$ cat src/rtl/stc0_pkg.sv
// stc0_pkg: shared definitions for the stc0 ingress path.
//   BYTE_W / BYTES_PER_WORD describe the word-to-byte serialisation,
//   ser_state_e is the serializer state encoding.
package stc0_pkg;
  localparam int BYTE_W         = 8;
  localparam int BYTES_PER_WORD = 4;
  localparam int WORD_W         = BYTE_W * BYTES_PER_WORD;

  typedef enum logic [1:0] {
    IDLE = 2'd0,
    SEND = 2'd1,
    GAPW = 2'd2
  } ser_state_e;
endpackage

$ cat src/rtl/stc0_fifo.sv
// stc0_fifo: synchronous single-clock FIFO with a registered occupancy count.
//   clk, rst_n : clock, asynchronous active-low reset
//   wr_en      : push request; ignored while full
//   wr_data    : word to push
//   rd_en      : pop request; ignored while empty
//   rd_data    : head word (combinational read of the head slot)
//   level      : registered occupancy, 0..DEPTH
module stc0_fifo #(
  parameter int WIDTH = 32,
  parameter int DEPTH = 4,
  localparam int AW   = $clog2(DEPTH)
) (
  input  logic             clk,
  input  logic             rst_n,
  input  logic             wr_en,
  input  logic [WIDTH-1:0] wr_data,
  input  logic             rd_en,
  output logic [WIDTH-1:0] rd_data,
  output logic [AW:0]      level
);
  localparam logic [AW:0] FULL_LVL = (AW+1)'(DEPTH);

  logic [WIDTH-1:0] mem_q [DEPTH];
  logic [AW-1:0]    wr_ptr_q, wr_ptr_d, rd_ptr_q, rd_ptr_d;
  logic [AW:0]      level_q, level_d;
  logic             do_push, do_pop;

  // Fullness comes from the registered level only, so a pop on the same
  // edge never frees a slot for a push.
  assign do_push = wr_en && (level_q != FULL_LVL);
  assign do_pop  = rd_en && (level_q != '0);

  always_comb begin
    wr_ptr_d = wr_ptr_q;
    rd_ptr_d = rd_ptr_q;
    level_d  = level_q;
    if (do_push) wr_ptr_d = wr_ptr_q + 1'b1;  // DEPTH is a power of two: wraps
    if (do_pop)  rd_ptr_d = rd_ptr_q + 1'b1;
    case ({do_push, do_pop})
      2'b10:   level_d = level_q + 1'b1;
      2'b01:   level_d = level_q - 1'b1;
      default: level_d = level_q;
    endcase
  end

  always_ff @(posedge clk or negedge rst_n) begin
    if (!rst_n) begin
      wr_ptr_q <= '0;
      rd_ptr_q <= '0;
      level_q  <= '0;
    end else begin
      wr_ptr_q <= wr_ptr_d;
      rd_ptr_q <= rd_ptr_d;
      level_q  <= level_d;
    end
  end

  // Storage needs no reset: a slot is only read after it has been written.
  always_ff @(posedge clk) begin
    if (do_push) mem_q[wr_ptr_q] <= wr_data;
  end

  assign rd_data = mem_q[rd_ptr_q];
  assign level   = level_q;
endmodule

$ cat src/rtl/stc0_ingress_tx.sv
// stc0_ingress_tx: buffers 32-bit words and serialises them MSB byte first
// onto the stc0 core ingress byte stream, with GAP idle cycles after each word.
//   ClkIngress, ARstN : clock, asynchronous active-low reset
//   Enable            : allows new words to start on the byte side
//   WData/WValid/WReady : word input handshake
//   ID/IValid         : byte stream out (ID is 0 whenever IValid is 0)
//   Level             : FIFO occupancy
//   Busy              : serializer in SEND or GAPW
//   WordCount         : fully transmitted words, wraps at 16 bits
module stc0_ingress_tx
  import stc0_pkg::*;
#(
  parameter int DEPTH = 4,
  parameter int GAP   = 0
) (
  input  logic                     ClkIngress,
  input  logic                     ARstN,
  input  logic                     Enable,
  input  logic [31:0]              WData,
  input  logic                     WValid,
  output logic                     WReady,
  output logic [7:0]               ID,
  output logic                     IValid,
  output logic [$clog2(DEPTH):0]   Level,
  output logic                     Busy,
  output logic [15:0]              WordCount
);
  localparam int          LW        = $clog2(DEPTH) + 1;
  localparam logic [LW-1:0] FULL_LVL = LW'(DEPTH);
  localparam logic [3:0]  GAP_LAST  = 4'((GAP > 0) ? GAP - 1 : 0);
  localparam logic [2:0]  LAST_BYTE = 3'(BYTES_PER_WORD - 1);

  ser_state_e        state_q, state_d;
  logic [WORD_W-1:0] shreg_q, shreg_d;
  logic [2:0]        byte_idx_q, byte_idx_d;
  logic [3:0]        gap_cnt_q, gap_cnt_d;
  logic [15:0]       word_cnt_q, word_cnt_d;

  logic              pop;
  logic [WORD_W-1:0] fifo_rdata;
  logic [LW-1:0]     fifo_level;
  logic              can_start;

  stc0_fifo #(.WIDTH(WORD_W), .DEPTH(DEPTH)) u_fifo (
    .clk     (ClkIngress),
    .rst_n   (ARstN),
    .wr_en   (WValid),
    .wr_data (WData),
    .rd_en   (pop),
    .rd_data (fifo_rdata),
    .level   (fifo_level)
  );

  assign can_start = (fifo_level != '0) && Enable;

  always_comb begin
    state_d    = state_q;
    shreg_d    = shreg_q;
    byte_idx_d = byte_idx_q;
    gap_cnt_d  = gap_cnt_q;
    word_cnt_d = word_cnt_q;
    pop        = 1'b0;
    unique case (state_q)
      IDLE: begin
        if (can_start) begin
          pop        = 1'b1;
          shreg_d    = fifo_rdata;
          byte_idx_d = '0;
          state_d    = SEND;
        end
      end
      SEND: begin
        // Enable is only looked at between words, so a word always completes.
        shreg_d    = shreg_q << BYTE_W;
        byte_idx_d = byte_idx_q + 3'd1;
        if (byte_idx_q == LAST_BYTE) begin
          word_cnt_d = word_cnt_q + 16'd1;
          byte_idx_d = '0;
          if (GAP > 0) begin
            gap_cnt_d = '0;
            state_d   = GAPW;
          end else if (can_start) begin
            // Chain straight into the next word so IValid stays high.
            pop     = 1'b1;
            shreg_d = fifo_rdata;
          end else begin
            state_d = IDLE;
          end
        end
      end
      GAPW: begin
        if (gap_cnt_q == GAP_LAST) begin
          // Leaving the gap directly into SEND keeps the idle run between
          // queued words at exactly GAP cycles; otherwise park in IDLE.
          if (can_start) begin
            pop        = 1'b1;
            shreg_d    = fifo_rdata;
            byte_idx_d = '0;
            state_d    = SEND;
          end else begin
            state_d = IDLE;
          end
        end else begin
          gap_cnt_d = gap_cnt_q + 4'd1;
        end
      end
      default: state_d = IDLE;
    endcase
  end

  always_ff @(posedge ClkIngress or negedge ARstN) begin
    if (!ARstN) begin
      state_q    <= IDLE;
      shreg_q    <= '0;
      byte_idx_q <= '0;
      gap_cnt_q  <= '0;
      word_cnt_q <= '0;
    end else begin
      state_q    <= state_d;
      shreg_q    <= shreg_d;
      byte_idx_q <= byte_idx_d;
      gap_cnt_q  <= gap_cnt_d;
      word_cnt_q <= word_cnt_d;
    end
  end

  // Outputs decode registered state only; the async reset clears them at once.
  assign IValid    = (state_q == SEND);
  assign ID        = IValid ? shreg_q[WORD_W-1 -: BYTE_W] : '0;
  assign Busy      = (state_q != IDLE);
  assign WReady    = (fifo_level != FULL_LVL);
  assign Level     = fifo_level;
  assign WordCount = word_cnt_q;
endmodule
$ cat config.mk
export PLATFORM = ihp-sg13g2
export DESIGN_NAME = stc0_ingress_tx
export DESIGN_NICKNAME = d
export VERILOG_FILES = /design/src/rtl/stc0_pkg.sv /design/src/rtl/stc0_fifo.sv /design/src/rtl/stc0_ingress_tx.sv
export SDC_FILE = /design/constraint.sdc
export NUM_CORES = 1
export LEC_CHECK = 0
export ABC_AREA = 1
export BUFFER_PORTS_ARGS = -buffer_cell sg13g2_buf_2
export CAP_MARGIN = 40
export CELL_PAD_IN_SITES_DETAIL_PLACEMENT = 0
export CELL_PAD_IN_SITES_GLOBAL_PLACEMENT = 1
export CORE_ASPECT_RATIO = 1.1
export CORE_MARGIN = 30
export CORE_UTILIZATION = 52
export CTS_BUF_LIST = sg13g2_buf_8
export DETAILED_ROUTE_END_ITERATION = 10
export PLACE_DENSITY = 0.95
export REMOVE_ABC_BUFFERS = 1
export SLEW_MARGIN = 15
export SYNTH_ARGS = -nofsm -noshare
export SYNTH_HDL_FRONTEND = slang
export SYNTH_SLANG_ARGS = --single-unit
$ cat constraint.sdc
create_clock -name ClkIngress -period 3.7 [get_ports ClkIngress]
set_input_delay 0.185 -clock ClkIngress [delete_from_list [all_inputs] [get_ports ClkIngress]]
set_output_delay 0.185 -clock ClkIngress [all_outputs]
set_load 0.005 [all_outputs]
$ cat ihp-sg13g2_excerpts/config.mk
# Some lines of ihp-sg13g2/config.mk
# The design's config.mk overrides what is set with ?=.
export DONT_USE_CELLS += \
sg13g2_lgcp_1 \
sg13g2_sighold \
sg13g2_slgcp_1 \
sg13g2_dfrbp_2
export IO_PLACER_V ?= Metal2
export IO_PLACER_H ?= Metal3
export CORE_MARGIN ?= 17.5
export PLACE_DENSITY ?= 0.65
export MIN_ROUTING_LAYER    ?= Metal2
export MAX_ROUTING_LAYER    ?= Metal5
$ cat ihp-sg13g2_excerpts/tech.lef
# Some lines of ihp-sg13g2/lef/sg13g2_tech.lef
LAYER Metal1
  TYPE ROUTING ;
  DIRECTION HORIZONTAL ;
  PITCH 0.42 ;
  WIDTH 0.16 ;
END Metal1
LAYER Metal2
  TYPE ROUTING ;
  DIRECTION VERTICAL ;
  PITCH 0.48 ;
  WIDTH 0.20 ;
END Metal2
LAYER Metal3
  TYPE ROUTING ;
  DIRECTION HORIZONTAL ;
  PITCH 0.42 ;
  WIDTH 0.20 ;
END Metal3
LAYER Metal4
  TYPE ROUTING ;
  DIRECTION VERTICAL ;
  PITCH 0.48 ;
  WIDTH 0.20 ;
END Metal4
LAYER Metal5
  TYPE ROUTING ;
  DIRECTION HORIZONTAL ;
  PITCH 0.42 ;
  WIDTH 0.20 ;
END Metal5
# Some lines of ihp-sg13g2/lef/sg13g2_stdcell.lef
SITE CoreSite
  CLASS CORE ;
  SIZE 0.48 BY 3.78 ;
END CoreSite
$ cat ihp-sg13g2_excerpts/setRC.tcl
# Some lines of ihp-sg13g2/setRC.tcl
# kohm/um and pF/um, for estimates until the routed wires are extracted.
set_layer_rc -layer Metal2 -resistance 2.53519E-03 -capacitance 1.69121E-04
set_layer_rc -layer Metal3 -resistance 1.54329E-03 -capacitance 1.82832E-04
set_layer_rc -layer Metal4 -resistance 6.31424E-04 -capacitance 1.66454E-04
set_layer_rc -layer Metal5 -resistance 6.84051E-04 -capacitance 8.57431E-05
set_wire_rc -signal -resistance 2.07259E-03 -capacitance 1.73072E-04
set_wire_rc -clock -resistance 2.48603E-03 -capacitance 1.44812E-04
$ cat ihp-sg13g2_excerpts/cells.lib
/* Parts of the Liberty data used for synthesis and timing (excerpt, values as in the source).
   Cells: for some kinds of gate, the type with the most instances after synthesis (run 1). It also
   covers part of the worst setup path after synthesis (run 1). Delay tables are given for some arcs
   of that path, cut to the rows and columns near its slews and loads. Of an arc's conditions, only
   those that set its delay on the path are kept. Further tables are examples, with their first few
   index points only. Everything else is left out. */
/* ihp-sg13g2/lib/sg13g2_stdcell_typ_1p20V_25C.lib */
library (sg13g2_stdcell_typ_1p20V_25C) {
  delay_model : table_lookup;
  capacitive_load_unit (1,pf);
  leakage_power_unit : "1pW";
  time_unit : "1ns";
  voltage_unit : "1V";
  input_threshold_pct_fall : 50;
  input_threshold_pct_rise : 50;
  nom_temperature : 25;
  nom_voltage : 1.2;
  output_threshold_pct_fall : 50;
  output_threshold_pct_rise : 50;
  slew_lower_threshold_pct_fall : 20;
  slew_lower_threshold_pct_rise : 20;
  slew_upper_threshold_pct_fall : 80;
  slew_upper_threshold_pct_rise : 80;
  operating_conditions (sg13g2_stdcell_typ_1p20V_25C) {
    process : 1;
    temperature : 25;
    voltage : 1.2;
  }
  lu_table_template (TIMING_DELAY_7x7ds1) {
    variable_1 : input_net_transition;
    variable_2 : total_output_net_capacitance;
  }
  power_lut_template (passive_POWER_7x1ds1) {
    variable_1 : input_transition_time;
  }
  cell (sg13g2_dfrbpq_1) {
    area : 48.9888;
    cell_leakage_power : 510.516;
    pin (Q) {
      direction : "output";
      function : "IQ";
      timing () {
        related_pin : "CLK";
        timing_sense : non_unate;
        timing_type : rising_edge;
        cell_rise (TIMING_DELAY_7x7ds1) {
          index_1 ("0.0186, 0.0966, 0.174");
          index_2 ("0.001, 0.0234, 0.039");
          values ( \
            "0.156312, 0.221556, 0.264872", \
            "0.193883, 0.259702, 0.303134", \
            "0.219552, 0.28525, 0.328671" \
          );
        }
      }
    }
    pin (CLK) {
      direction : "input";
      capacitance : 0.00276968;
      internal_power () {
        rise_power (passive_POWER_7x1ds1) {
          index_1 ("0.0186, 0.0966, 0.174");
          values ( \
            "0.0110468, 0.0106605, 0.0106869" \
          );
        }
      }
    }
    pin (D) {
      direction : "input";
      capacitance : 0.00141962;
    }
    pin (RESET_B) {
      direction : "input";
      capacitance : 0.00508666;
    }
    ff (IQ,IQN) {
      clear : "RESET_B'";
      clocked_on : "CLK";
      next_state : "D";
    }
  }
  cell (sg13g2_nand2_1) {
    area : 7.2576;
    cell_leakage_power : 81.2456;
    pin (Y) {
      direction : "output";
      function : "!(A*B)";
    }
    pin (A) {
      direction : "input";
      capacitance : 0.00288593;
    }
    pin (B) {
      direction : "input";
      capacitance : 0.00297812;
    }
  }
  cell (sg13g2_nand2_2) {
    area : 10.8864;
    pin (Y) {
      direction : "output";
      function : "!(A*B)";
      timing () {
        related_pin : "A";
        timing_sense : negative_unate;
        timing_type : combinational;
        cell_fall (TIMING_DELAY_7x7ds1) {
          index_1 ("0.0186, 0.0966");
          index_2 ("0.001, 0.0468, 0.078");
          values ( \
            "0.027759, 0.128487, 0.194985", \
            "0.0486642, 0.169885, 0.237191" \
          );
        }
      }
    }
    pin (A) {
      direction : "input";
      capacitance : 0.00559162;
    }
    pin (B) {
      direction : "input";
      capacitance : 0.00571313;
    }
  }
  cell (sg13g2_nand3_1) {
    area : 9.072;
    pin (Y) {
      direction : "output";
      function : "!(A*B*C)";
      timing () {
        related_pin : "A";
        timing_sense : negative_unate;
        timing_type : combinational;
        cell_fall (TIMING_DELAY_7x7ds1) {
          index_1 ("0.0966, 0.174, 0.3294");
          index_2 ("0.001, 0.0234");
          values ( \
            "0.0694206, 0.217081", \
            "0.0856332, 0.252329", \
            "0.108146, 0.311207" \
          );
        }
      }
    }
    pin (A) {
      direction : "input";
      capacitance : 0.00287977;
    }
    pin (B) {
      direction : "input";
      capacitance : 0.00300949;
    }
    pin (C) {
      direction : "input";
      capacitance : 0.00297917;
    }
  }
  cell (sg13g2_nand4_1) {
    area : 10.8864;
    pin (Y) {
      direction : "output";
      function : "!(A*B*C*D)";
      timing () {
        related_pin : "A";
        timing_sense : negative_unate;
        timing_type : combinational;
        cell_fall (TIMING_DELAY_7x7ds1) {
          index_1 ("0.0966, 0.174, 0.3294");
          index_2 ("0.001, 0.0234");
          values ( \
            "0.0832838, 0.269501", \
            "0.101703, 0.302745", \
            "0.128065, 0.362824" \
          );
        }
      }
    }
    pin (A) {
      direction : "input";
      capacitance : 0.00287103;
    }
    pin (B) {
      direction : "input";
      capacitance : 0.00301034;
    }
    pin (C) {
      direction : "input";
      capacitance : 0.00302907;
    }
    pin (D) {
      direction : "input";
      capacitance : 0.00299934;
    }
  }
  cell (sg13g2_nor3_2) {
    area : 16.3296;
    pin (Y) {
      direction : "output";
      function : "!(A+B+C)";
      timing () {
        related_pin : "C";
        timing_sense : negative_unate;
        timing_type : combinational;
        cell_rise (TIMING_DELAY_7x7ds1) {
          index_1 ("0.0186, 0.0966, 0.174, 0.3294");
          index_2 ("0.001, 0.0468, 0.078");
          values ( \
            "0.0462979, 0.253526, 0.390759", \
            "0.0695274, 0.282839, 0.420789", \
            "0.0837911, 0.313448, 0.451341", \
            "0.103388, 0.372808, 0.514885" \
          );
        }
      }
    }
    pin (A) {
      direction : "input";
      capacitance : 0.00575969;
    }
    pin (B) {
      direction : "input";
      capacitance : 0.0057518;
    }
    pin (C) {
      direction : "input";
      capacitance : 0.00557185;
    }
  }
  cell (sg13g2_o21ai_1) {
    area : 9.072;
    cell_leakage_power : 126.64;
    pin (Y) {
      direction : "output";
      function : "!((A1+A2)*B1)";
    }
    pin (A1) {
      direction : "input";
      capacitance : 0.00337155;
    }
    pin (A2) {
      direction : "input";
      capacitance : 0.0033406;
    }
    pin (B1) {
      direction : "input";
      capacitance : 0.00320963;
    }
  }
  cell (sg13g2_xnor2_1) {
    area : 14.5152;
    pin (Y) {
      direction : "output";
      function : "!(A^B)";
      timing () {
        related_pin : "B";
        timing_sense : positive_unate;
        timing_type : combinational;
        when : "A";
        cell_fall (TIMING_DELAY_7x7ds1) {
          index_1 ("0.0966, 0.174, 0.3294");
          index_2 ("0.001, 0.0234");
          values ( \
            "0.103958, 0.197621", \
            "0.124748, 0.219568", \
            "0.154555, 0.252014" \
          );
        }
      }
    }
    pin (A) {
      direction : "input";
      capacitance : 0.00562179;
    }
    pin (B) {
      direction : "input";
      capacitance : 0.00508831;
    }
  }
}
# Yosys cells after proc, flatten, opt, wreduce, memory -nomap -nowiden
# Memories as Yosys holds them, arrays and structs flattened.
# Index checks and enable logic that the tools add are counted.
[word_totals]
ff_bits = 64
ram_bits = 128
input_bits = 36
out_inout_bits = 30
word_cells = 63
mem_count = 1
[memory_table]
columns = ["name", "words", "width", "rd", "rd_ports_with_merged_regs", "write_ports", "line", "source"]
rows = [
  ["u_fifo.mem_q", 4, 32, 1, 0, 1, "stc0_fifo.sv:23", "logic [WIDTH-1:0] mem_q [DEPTH];"],
]
[classes]
addsub = 7
eq_ne = 10
muxes = 23
n_bitwise = 1
reduce_logical = 13
[ops]
columns = ["operator", "count"]
rows = [
  ["$mux W32", 4],
  ["$pmux W32 S3", 1],
  ["$add A16 B1 Y16 const B", 1],
  ["$mux W3", 3],
  ["$pmux W3 S3", 1],
  ["$mux W2", 4],
  ["$mux W8", 1],
  ["$add A3 B1 Y3 const B", 2],
  ["$mux W1", 6],
  ["$ne A2 B2 Y1 const B", 3],
  ["$pmux W2 S3", 1],
  ["$pmux W3 S2", 1],
  ["$reduce_and A2 Y1", 3],
  ["$reduce_bool A3 Y1", 2],
  ["$add A2 B1 Y2 const B", 2],
  ["$add A4 B1 Y4 const B", 1],
  ["$eq A2 B1 Y1 const B", 2],
  ["$eq A2 B2 Y1 const B", 2],
  ["$logic_not A4 Y1", 1],
  ["$reduce_and A4 Y1", 1],
  ["$reduce_bool A2 Y1", 2],
  ["$eq A3 B2 Y1 const B", 1],
  ["$logic_and A1 B1 Y1", 3],
  ["$ne A3 B3 Y1 const B", 1],
  ["5 further kinds", 5],
]

# Depth between registers and ports, before layout
# Gate-level depths: netlist (run 1).
[depth]
ltp_word = 8
depth_mapped = 11

# Modules after synthesis
# From an unflattened synthesis (run 1), not the netlist that was laid out.
[unflattened]
hier_cells = 924
hier_area_um2 = 15948.6
[modules_own_cells]
columns = ["mod", "n_inst", "cells_per_inst", "area_per_inst_um2"]
rows = [
  ["stc0_fifo", 1, 678, 11770.6],
  ["stc0_ingress_tx", 1, 246, 4178.0],
]

# Worst setup path before layout (run 1)
# No wires, ideal clock.
[synth_timing]
kind = "reg-to-reg"
startpoint = "register word_cnt_q[0] (netlist: WordCount[0])"
endpoint = "register word_cnt_q[14] (netlist: WordCount[14])"
setup_time_ps = 123
arrival_time_ps = 1228
required_time_ps = 3577
setup_slack_ps = 2349
stages_incl_launch_ff = 9
path_cell_list = "dfrbpq_1 > nand2_2 > nor3_2 > nand3_1 > nor3_2 > nand4_1 > nor3_2 > nand3_1 > xnor2_1"
[synth_via]
elab_chain_len = 1
[synth_rtl]
columns = ["item", "line", "source"]
rows = [
  ["start, declared", "stc0_ingress_tx.sv:37", "logic [15:0] word_cnt_q, word_cnt_d;"],
  ["start signal, assigned", "stc0_ingress_tx.sv:123", "word_cnt_q <= word_cnt_d;"],
  ["$add A16 B1 Y16", "stc0_ingress_tx.sv:77", "word_cnt_d = word_cnt_q + 16'd1;"],
]
# Every way passes these cells.
# A chain may end at the register's enable or synchronous reset.

# Worst setup path in the final report (run 1)
[layout_timing]
startpoint = "register u_fifo.level_q[0] (netlist: u_fifo.level[0])"
endpoint = "memory u_fifo.mem_q[2][1]"
[layout_via]
elab_chain_len = 4
[layout_rtl]
columns = ["item", "line", "source"]
rows = [
  ["start, declared", "stc0_fifo.sv:25", "logic [AW:0] level_q, level_d;"],
  ["start signal, assigned", "stc0_fifo.sv:54", "level_q <= level_d;"],
  ["$ne A3 B3 Y1", "stc0_fifo.sv:30", "assign do_push = wr_en && (level_q != FULL_LVL);"],
  ["$logic_and A1 B1 Y1", "stc0_fifo.sv:30", ""],
  ["$mux W1", "stc0_fifo.sv:60", "if (do_push) mem_q[wr_ptr_q] <= wr_data;"],
  ["$mux W1 (not written as such)", "stc0_fifo.sv:60", ""],
  ["end, declared", "stc0_fifo.sv:23", ""],
]
# Every way passes these cells.

# Cells and area after synthesis (run 1), for the excerpt's cell types
[synth_cells_by_type]
columns = ["cell", "count", "area_um2"]
rows = [
  ["nand2_1", 205, 1487.8],
  ["dfrbpq_1", 187, 9160.9],
  ["o21ai_1", 169, 1533.2],
  ["xnor2_1", 12, 174.2],
  ["nand3_1", 11, 99.8],
  ["nor3_2", 3, 49.0],
  ["nand2_2", 1, 10.9],
  ["nand4_1", 1, 10.9],
  ["types not in the excerpt (16)", 343, 2751.3],
  ["all cells", 932, 15278.0],
]

# Cell delays on the worst setup path before layout (run 1)
# No wires, ideal clock.
[synth_path_start]
kind = "reg-to-reg"
launch_clk_at_ns = 0.0000
[synth_arcs]
columns = ["cell", "pins", "edges", "in_slew_ns", "output_load_pF", "arc_delay_ns", "out_arrival_ns"]
rows = [
  ["dfrbpq_1", "CLK->Q", "rise->rise", 0.0000, 0.0194, 0.2009, 0.2009],
  ["nand2_2", "A->Y", "rise->fall", 0.0879, 0.0115, 0.0736, 0.2745],
  ["nor3_2", "C->Y", "fall->rise", 0.0575, 0.0091, 0.0951, 0.3697],
  ["nand3_1", "A->Y", "rise->fall", 0.0980, 0.0086, 0.1196, 0.4893],
  ["nor3_2", "C->Y", "fall->rise", 0.1043, 0.0140, 0.1322, 0.6215],
  ["nand4_1", "A->Y", "rise->fall", 0.1332, 0.0136, 0.2009, 0.8223],
  ["nor3_2", "C->Y", "fall->rise", 0.1927, 0.0170, 0.1682, 0.9906],
  ["nand3_1", "A->Y", "rise->fall", 0.1620, 0.0073, 0.1292, 1.1197],
  ["xnor2_1", "B->Y", "fall->fall", 0.1057, 0.0014, 0.1082, 1.2279],
]
[synth_path_end]
arrival_time_ns = 1.2279
required_time_ns = 3.5772
setup_slack_ns = 2.3493

==> impl_metrics.json, run 1 <==
{
  "status": "finished, violations left",
  "failed_checks": "fanout limit",
  "metal2Wirelength_mm": 15.0,
  "wirelength_mm": 27.2,
  "cts_setup_buffers": 0,
  "cpMaxStageDelayCell": "dfrbpq_1",
  "power_per_cell_area_mw_per_mm2": 417,
  "crit_required_ns": 3.88,
  "cts_resized": 0,
  "cts-buffers-inserted": 49,
  "final_cell_mix": "205 x nand2_1, 187 x dfrbpq_1, 169 x o21ai_1",
  "synth_top_cell_by_area": "dfrbpq_1",
  "ir_drop_mv": 4.74,
  "hold_class": "primary input to async pin",
  "p_leak_nw": 762,
  "drtIter0Drc": 295,
  "cts_sinks": 187,
  "track_usage": 0.0676,
  "grt_max_degree": 17,
  "p_sw_mw": 2.00,
  "h-tree-depth": 5,
  "fin_cells": 1208,
  "nNetsFinal": 1241,
  "dieWidth_um": 223,
  "rows": 47,
  "gp_congestion": 0.523,
  "hold_violations": 0,
  "top_layer_used": "Metal4",
  "cp.arrival_ns": 2.01,
  "post-route-min-period_ns": 1.83,
  "grt_pass1_vias": 6937,
  "synth.distinct_cells": 24,
  "syn_area_sq_mm": 0.0153,
  "dr_wl_metal4_um": 703,
  "relSlewSlack": 0.868,
  "p_clk_frac": 0.203,
  "combPwrFrac": 0.238,
  "wl_metal3_mm": 11.5,
  "antenna_found_initial": 0,
  "fmax_mhz": 545,
  "yosys_warnings": 1,
  "cpMostUsedCell": "buf_1",
  "cts_hold_buf": 0,
  "layout_commonest_cell": "nand2_1",
  "clock_path_buffers": 3,
  "fin_crit_sh": 0.496,
  "synth-seq-cells": 187,
  "place_inst": 1154,
  "skew_ns": 0.00660,
  "worstPathCellList": "nor2_1 > nand2_1 > nand2_1 > inv_1 > nand3_1 > buf_1 > buf_1 > buf_1 > buf_1 > nand2_1 > o21ai_1",
  "crit_fanout": 8,
  "seq_power_share": 0.559,
  "end_kind": "flop",
  "vias_per_cell": 5.59,
  "drv_slew": 0,
  "syn_to_final_growth_pct": 19.0,
  "dpl.hpwl_mm": 20.9,
  "core-area_sq_mm": 0.0289,
  "first_pass_iters": 5,
  "drive_above_1_share": 0.0993,
  "intPower_mw": 5.58,
  "grt_pass1_wl_mm": 43.4,
  "swShare": 0.264,
  "drc": 0,
  "antenna_left": 0,
  "io_buffers": 65,
  "stdcell_area_sq_mm": 0.0182,
  "syn_area_per_cell_sq_um": 16.4,
  "rsz0062_at_grt": "no",
  "whs_ns": 0.0711,
  "setup_viol": 0,
  "syn_inst": 932,
  "dieArea_sq_mm": 0.0536,
  "ys_seq_area_frac": 0.600,
  "root_buffer": "buf_8",
  "clock_latency_ns": 0.31,
  "gr-total-overflow": 0,
  "max_slew.worst_pin.slew_ns": 0.331,
  "path_class": "flop to flop",
  "start_util": 0.529,
  "cts_tree": "built",
  "yosysTopAreaCellShare": 0.600,
  "tap_cells": 0,
  "die_y_um": 240,
  "place_area_sq_mm": 0.0170,
  "setup_tns_ns": 0,
  "yosys-top-cells-area": "dfrbpq_1 60%, o21ai_1 10%, nand2_1 9.7%",
  "routedWlPerCell_um": 22.5,
  "vias": 6747,
  "crit_path_start_kind": "flop",
  "antennaDiodeCount": 0,
  "max-cap-violations": 0,
  "io_pins": 66,
  "setup_ws_ns": 1.87,
  "cpPeakStageDelay_ns": 0.20,
  "place_ws_ns": 1.87,
  "drv_fanout": 1,
  "clk_pin_slew_worst_paths_ns": 0.03
}
## cell usage after synthesis
cell type  count
nor2b_1        5
nand3_1       11
dfrbpq_1     187
a22oi_1       29
nor3_1         1
o21ai_1      169
nand2_1      205
buf_2          7
inv_2          1
a21oi_1      120
nand3b_1       3
xor2_1         4
a21o_1         1
nand2b_2       1
nand2_2        1
xnor2_1       12
buf_1         57
nand2b_1       2
nor3_2         3
tiehi          1
nand4_1        1
nor2_1        10
inv_1         98
mux2_1         3
## layout make-up
class,instances,area [sq um]
Fill cell,1512,10700
Multi-Input combinational cell,581,5090
Clock buffer,49,1160
Tie cell,128,929
Timing Repair Buffer,159,1270
Clock inverter,5,27.2
Inverter,99,541
Sequential cell,187,9160
## power by group through the flow
| stage | Combinational (mW) | Sequential (mW) | Clock, mW |
|---|---|---|---|
| 3_5_place_dp | 1.79 | 4.26 | 0 |
| 2_1_floorplan | 1.15 | 4.22 | 0 |
| 3_3_place_gp | 1.73 | 4.24 | 0 |
| 4_1_cts | 1.81 | 4.24 | 1.56 |
| 5_1_grt | 2.07 | 4.29 | 1.63 |
| 6_report | 1.80 | 4.23 | 1.54 |
## layer usage
layer   up-vias  global-route usage
Metal3      107               0.105
Metal1     3641                   -
Metal4        0            0.000966
Metal2     2999               0.172
Metal5        -                   0
## logic make-up (layout without fill, tap and decap cells)
group                     Yosys count  in the layout  synth area share
DFF                               187            187             0.600
and+or+nand+nor                   243            243             0.121
other                               1            128          0.000475
AOI/OAI and AO/OA                 319            319             0.193
buffers and inverters             163            312            0.0666
xor gates and xnor gates           16             16            0.0152
muxes                               3              3           0.00356
## final timing paths
path,depth (start not counted),end,slack (ns),from
min in group ClkIngress,3,u_fifo.mem_q[0][17],0.11,WData[17]
worst min register to register,1,WordCount[15],0.28,WordCount[15]
worst max-delay path,11,u_fifo.mem_q[2][1],1.87,u_fifo.level[0]
max in group asynchronous,4,shreg_q[10],2.81,ARstN
worst max register to register,11,u_fifo.mem_q[2][1],1.87,u_fifo.level[0]
worst min-delay path,1,shreg_q[25],0.07,ARstN
## registers in the layout (all words and copies together), names as in the netlist
name             flops
u_fifo.rd_ptr_q      2
shreg_q             32
u_fifo.mem_q       128
u_fifo.level         3
WordCount           16
state_q              1
byte_idx_q           3
u_fifo.wr_ptr_q      2
## worst max-delay path, delay by kind of cell, from the launching register on
family | cells | cell delay (ns)
AOI/OAI and AO/OA | 1 | 0.05
buffers and inverters | 5 | 0.86
DFF | 1 | 0.20
and+or+nand+nor | 5 | 0.59
## per-stage QoR
stage | power [mW] | utilization
finish | 7.57 | 0.629
global route | 7.99 | 0.629
CTS | 7.60 | 0.629
detailed placement | 6.05 | 0.588
global placement | 5.97 | 0.588
floorplan | 5.37 | -
No activity file was read; power rests on OpenSTA's default activity.
==> run 2: changes to the inputs <==
Settings changed: ABC_AREA 1 to 0, PLACE_DENSITY 0.95 to 0.92.
Clock period 3.7 ns to 1.9 ns, I/O delays scaled along.
==> run 2 against run 1 <==
The flow still finishes with violations (fanout limit). Worst setup slack lost 1.5 ns. Combinational power is 110% higher. Maximum frequency up 19%. Sequential share of layout area shrank 1.4 points. Global-route usage decreased by 0.086 points. Critical path depth decreased by 6. Non-clock buffer count grew 19. Critical path type unchanged. Largest power group unchanged. Highest routed layer unchanged.
==> impl_metrics.json, run 2 <==
{
  "antenna_left": 0,
  "regMostFlops": "u_fifo.mem_q",
  "p_leak_nw": 797,
  "ys.flop_type": "dfrbpq_1",
  "largest_reg_flops": 128,
  "core-area_sq_mm": 0.0291,
  "syn_area_per_cell_sq_um": 24.9,
  "rrSetupSlack_ns": 0.36,
  "start_util": 0.530,
  "drv_slew": 0,
  "crit_start": "u_fifo.level[0]",
  "crit_fanout": 8,
  "h-tree-depth": 5,
  "grt_max_degree": 17,
  "synth-seq-cells": 187,
  "worstSetupEndpoint": "u_fifo.mem_q[3][25]",
  "r2r_end": "u_fifo.mem_q[3][25]",
  "tap_cells": 0,
  "fmax_mhz": 649,
  "seq_power_share": 0.557,
  "synth_mux_area_frac": 0.231,
  "syn_to_final_growth_pct": 21.4,
  "grt_pass1_wl_mm": 42.4,
  "synth_common_cells": "187 x dfrbpq_1, 129 x mux2_1, 78 x nand3_1",
  "synth_xor_area_frac": 0.0207,
  "drive_above_1_share": 0.142,
  "final_cell_mix": "187 x dfrbpq_1, 129 x mux2_1, 128 x tiehi",
  "r2r_cells": 5,
  "io_pins": 66,
  "power_per_cell_area_mw_per_mm2": 815,
  "ir_drop_mv": 16.3,
  "metal2Wirelength_mm": 14.5,
  "drv_fanout": 1,
  "crit_path_start_kind": "flop",
  "setup_viol": 0,
  "ys_seq_area_frac": 0.595,
  "yosysTopAreaCellShare": 0.595,
  "combPwrFrac": 0.246,
  "gp_congestion": 0.517,
  "fin_crit_sh": 0.811,
  "yosys_warnings": 1,
  "relSlewSlack": 0.830,
  "p_sw_mw": 3.34,
  "crit_buf_inv": 1,
  "vias_per_cell": 6.04,
  "drc": 0,
  "end_kind": "flop",
  "post-route-min-period_ns": 1.54,
  "hold_class": "primary input to flop",
  "crit_required_ns": 2.08,
  "clock_latency_ns": 0.31,
  "dieArea_sq_mm": 0.0539,
  "track_usage": 0.0668,
  "drtIter0Drc": 247,
  "nNetsFinal": 960,
  "synth.distinct_cells": 31,
  "cpMaxStageDelayCell": "nand3_1",
  "top_layer_used": "Metal4",
  "layout_commonest_cell": "dfrbpq_1",
  "syn_inst": 618,
  "wirelength_mm": 27.0,
  "yosys-top-cells-area": "dfrbpq_1 59%, mux2_1 15%, mux4_1 7.9%",
  "max_slew.worst_pin.slew_ns": 0.426,
  "cp.arrival_ns": 1.73,
  "io_buffers": 65,
  "crit_cells": 5,
  "clk_pin_slew_worst_paths_ns": 0.03,
  "synth_most_common_cell": "dfrbpq_1",
  "hold_violations": 0,
  "routedWlPerCell_um": 29.1,
  "p_clk_frac": 0.197,
  "antenna_found_initial": 0,
  "clock_path_buffers": 3,
  "power_mw": 15.2,
  "root_buffer": "buf_8",
  "swShare": 0.219,
  "dr_wl_metal4_um": 472,
  "synth_top_cell_by_area": "dfrbpq_1",
  "r2r-start": "u_fifo.level[0]",
  "cts-buffers-inserted": 49,
  "grt_pass1_vias": 6139,
  "synth-compound-area-share": 0.0336,
  "dieWidth_um": 224,
  "max-cap-violations": 0,
  "worstPathCellList": "nor2_1 > a21oi_2 > nand3_1 > buf_1 > mux2_1",
  "dpl.hpwl_mm": 20.4,
  "syn_area_sq_mm": 0.0154,
  "synth_comb_area_leader": "multiplexers",
  "gr-total-overflow": 0,
  "cts_tree": "built",
  "skew_ns": 0.0145,
  "wl_metal3_mm": 12.0,
  "failed_checks": "fanout limit",
  "setup_tns_ns": 0,
  "synth-simple-area-share": 0.0824,
  "die_y_um": 241,
  "fillers": 1286,
  "rows": 47,
  "cpPeakStageDelay_ns": 0.40,
  "antennaDiodeCount": 0,
  "rsz0062_at_grt": "no",
  "fin_util": 0.643,
  "intPower_mw": 11.9,
  "first_pass_iters": 4,
  "cts_sinks": 187,
  "path_class": "flop to flop",
  "status": "finished, violations left",
  "critPathTopFamily": "simple AND/OR/NAND/NOR gates",
  "cts_setup_buffers": 0,
  "vias": 5601
}
run 2: final cells by class:
cell class              count  area, sq um  area share
clock inverters             5         27.2     0.00146
flip-flops and latches    187         9160       0.490
tie cells                 128          929      0.0497
clock buffers              49         1160      0.0618
repair buffers            178         1730      0.0926
multi-input cells         374         5670       0.303
inverters                   6         32.7     0.00175
run 2: worst min-delay path by stage:
stage	cells after the start	to	slack [ns]	startpoint
finish	2	u_fifo.mem_q[3][30]	0.03	WData[30]
global route	2	u_fifo.mem_q[2][30]	0.008	WData[30]
CTS	2	u_fifo.mem_q[2][30]	0.003	WData[30]
detailed placement	1	WordCount[15]	0.28	WordCount[15]
global placement	1	WordCount[15]	0.27	WordCount[15]
floorplan	0	WordCount[0]	0.19	ARstN
run 2: power by group through the flow:
stage	Combinational (mW)	Clock, mW	Sequential (mW)
detailed placement	3.70	0	8.54
global placement	3.63	0	8.45
CTS	3.76	3.03	8.50
global route	4.06	3.19	8.64
finish	3.75	3.00	8.50
floorplan	2.75	0	8.44
run 2: metal layers:
metal | track usage | vias to the layer above
Metal1 | - | 2915
Metal2 | 0.167 | 2618
Metal3 | 0.106 | 68
Metal4 | 0.000803 | 0
Metal5 | 0 | -
run 2: worst reg2reg max path, delay by kind of cell, from the launching register on:
kind	cells	stage delay (ns)
buf+inv	1	0.31
compound gates	1	0.15
mux	1	0.19
flops	1	0.25
simple gates	2	0.51
run 2: stage by stage:
stage / hold slack, ns / cells / worst slack [ns] / instance area, sq um
2_1_floorplan: 0.192 / 695 / -0.0183 / 15800
3_3_place_gp: 0.270 / 841 / 0.488 / 17000
3_5_place_dp: 0.279 / 841 / 0.414 / 17000
4_1_cts: 0.00299 / 925 / 0.381 / 18700
5_1_grt: 0.00841 / 927 / 0.211 / 18700
6_report: 0.0272 / 927 / 0.359 / 18700
run 2: cells by family (layout without fill, tap and decap cells):
group / count (synthesis) / after routing
AOI/OAI and AO/OA: 54 / 54
xor gates and xnor gates: 22 / 22
buffers and inverters: 56 / 238
DFF: 187 / 187
muxes: 161 / 161
other: 1 / 128
and+or+nand+nor: 137 / 137
run 2: repair_timing:
| action | in CTS | in global routing |
|---|---|---|
| endpoints found under the hold margin | 93 | 8 |
| hold buffers | 30 | 2 |
| gates resized for setup | 0 | 0 |
==> run 3: changes to the inputs <==
Settings changed: CORE_UTILIZATION 52 to 47, PLACE_DENSITY 0.92 to 0.88.
Clock period 1.9 ns to 1.3 ns, I/O delays scaled along.
==> run 3 against run 2 <==
The flow still finishes with violations (fanout limit). Cell count is 1.4% higher. Global-route usage fell by 0.66 points. Power grew 47%. Non-clock buffer count rose by 13. Count of clock-buffer cells in the layout is the same. Largest cell class unchanged. Worst setup slack lost 0.27 ns. Core utilization is 5.8 points lower. Via count decreased by 4.0%. Clock power increased by 46%. Routed wire length is 4.5% lower.
==> impl_metrics.json, run 3 (synthesis gave the netlist of run 2 again) <==
{
  "antenna_left": 0,
  "io_pins": 66,
  "crit_required_ns": 1.48,
  "max-cap-violations": 0,
  "h-tree-depth": 5,
  "end_kind": "flop",
  "fmax_mhz": 823,
  "syn_to_final_growth_pct": 23.7,
  "dieWidth_um": 233,
  "wirelength_mm": 25.8,
  "root_buffer": "buf_8",
  "drc": 0,
  "fillers": 1595,
  "clock_latency_ns": 0.30,
  "max_slew.worst_pin.slew_ns": 0.295,
  "cp.arrival_ns": 1.40,
  "grt_pass1_vias": 6077,
  "dieArea_sq_mm": 0.0581,
  "cts_sinks": 187,
  "tap_cells": 0,
  "hold_class": "primary input to flop",
  "nNetsFinal": 973,
  "routedWlPerCell_um": 27.5,
  "rsz0062_at_grt": "no",
  "relSlewSlack": 0.882,
  "hold_violations": 0,
  "setup_tns_ns": 0,
  "post-route-min-period_ns": 1.22,
  "cts-buffers-inserted": 49,
  "dpl.hpwl_mm": 19.2,
  "start_util": 0.473,
  "grt_pass1_wl_mm": 41.0,
  "io_buffers": 65,
  "path_class": "flop to flop",
  "track_usage": 0.0602,
  "largest_reg_flops": 128,
  "antennaDiodeCount": 0,
  "antenna_found_initial": 0,
  "crit_fanout": 8,
  "core-area_sq_mm": 0.0326,
  "drv_slew": 0,
  "clock_path_buffers": 3,
  "power_per_cell_area_mw_per_mm2": 1180,
  "skew_ns": 0.00748,
  "clk_pin_slew_worst_paths_ns": 0.03,
  "cts_tree": "built",
  "status": "finished, violations left",
  "gr-total-overflow": 0,
  "whs_ns": 0.0890,
  "regMostFlops": "u_fifo.mem_q",
  "crit_path_start_kind": "flop",
  "ir_drop_mv": 12.6,
  "final_cell_mix": "186 x dfrbpq_1, 129 x mux2_1, 128 x tiehi",
  "layout_commonest_cell": "dfrbpq_1",
  "rows": 50,
  "drv_fanout": 1,
  "grt_max_degree": 17,
  "drive_above_1_share": 0.172,
  "drtIter0Drc": 186,
  "first_pass_iters": 4,
  "p_leak_nw": 991,
  "gp_congestion": 0.535,
  "setup_viol": 0,
  "vias_per_cell": 5.72,
  "failed_checks": "fanout limit",
  "fin_crit_sh": 0.935,
  "vias": 5376,
  "die_y_um": 250
}
-- run 3: cell count changes in the layout (fill, tap and decap cells not counted) --
cell,previous run,this run
buf_1,69,52
buf_2,75,84
buf_4,2,12
buf_8,49,59
dfrbpq_1,187,186
dfrbpq_2,0,1
dlygate4sd3_1,32,33
-- run 3: critical path, stage by stage, from the launching register on --
cell and delay (ns):
dfrbpq_1 0.21, nor2_1 0.10, a21o_1 0.16, nor3_2 0.14
buf_8 0.13, buf_2 0.16, mux2_1 0.19
-- run 3: where the power goes --
part           total, mW  switching, mW  internal [mW]
Combinational       5.77           2.25           3.52
Clock               4.37           1.60           2.77
Sequential          12.3          0.941           11.4
Total               22.4           4.79           17.7
-- run 3: final cells by class --
class | instances | area [sq um] | area share
clock buffer | 49 | 1160 | 0.0606
clock inverter | 5 | 27.2 | 0.00143
inverter | 6 | 32.7 | 0.00171
multi-input combinational | 374 | 5670 | 0.297
sequential | 187 | 9160 | 0.481
tie | 128 | 929 | 0.0487
timing repair buffer | 191 | 2090 | 0.110
-- run 3: per-layer routing --
| metal | vias to the layer above | routed length, um | GRT usage |
|---|---|---|---|
| Metal2 | 2376 | 14200 | 0.146 |
| Metal1 | 2949 | - | - |
| Metal4 | 2 | 192 | 0.000605 |
| Metal5 | - | 2 | 0 |
| Metal3 | 49 | 11400 | 0.0993 |
-- run 3: path summary, 6_finish.rpt --
path / from / endpoint / slack [ns] / cells after the start
setup reg to reg: u_fifo.level[1] / u_fifo.mem_q[0][22] / 0.08 / 6
hold reg to reg: WordCount[15] / WordCount[15] / 0.28 / 1
max in group asynchronous: ARstN / WordCount[13] / 0.51 / 4
min in group asynchronous: ARstN / u_fifo.rd_ptr_q[0] / 0.37 / 2
hold / removal: Enable / state_q[0] / 0.09 / 3
setup / recovery: u_fifo.level[1] / u_fifo.mem_q[0][22] / 0.08 / 6
-- run 3: timing repair --
item	in CTS	in global routing
gates cloned	0	0
hold endpoints to repair	132	0
pin swaps	0	2
gates resized for setup	2	2
hold buffers	33	0
setup endpoints to repair	1	26
setup buffers	0	1
-- run 3: metrics by stage --
stage	cell area, sq um	utilization	cells	worst slack (ns)	total power, mW
floorplan	15800	-	695	-0.618	16.4
global placement	17300	0.532	852	0.0885	17.9
detailed placement	17300	0.532	852	0.0714	18.1
CTS	19000	0.585	939	0.00804	22.6
global route	19100	0.585	940	0.00156	23.4
finish	19100	0.585	940	0.0846	22.4
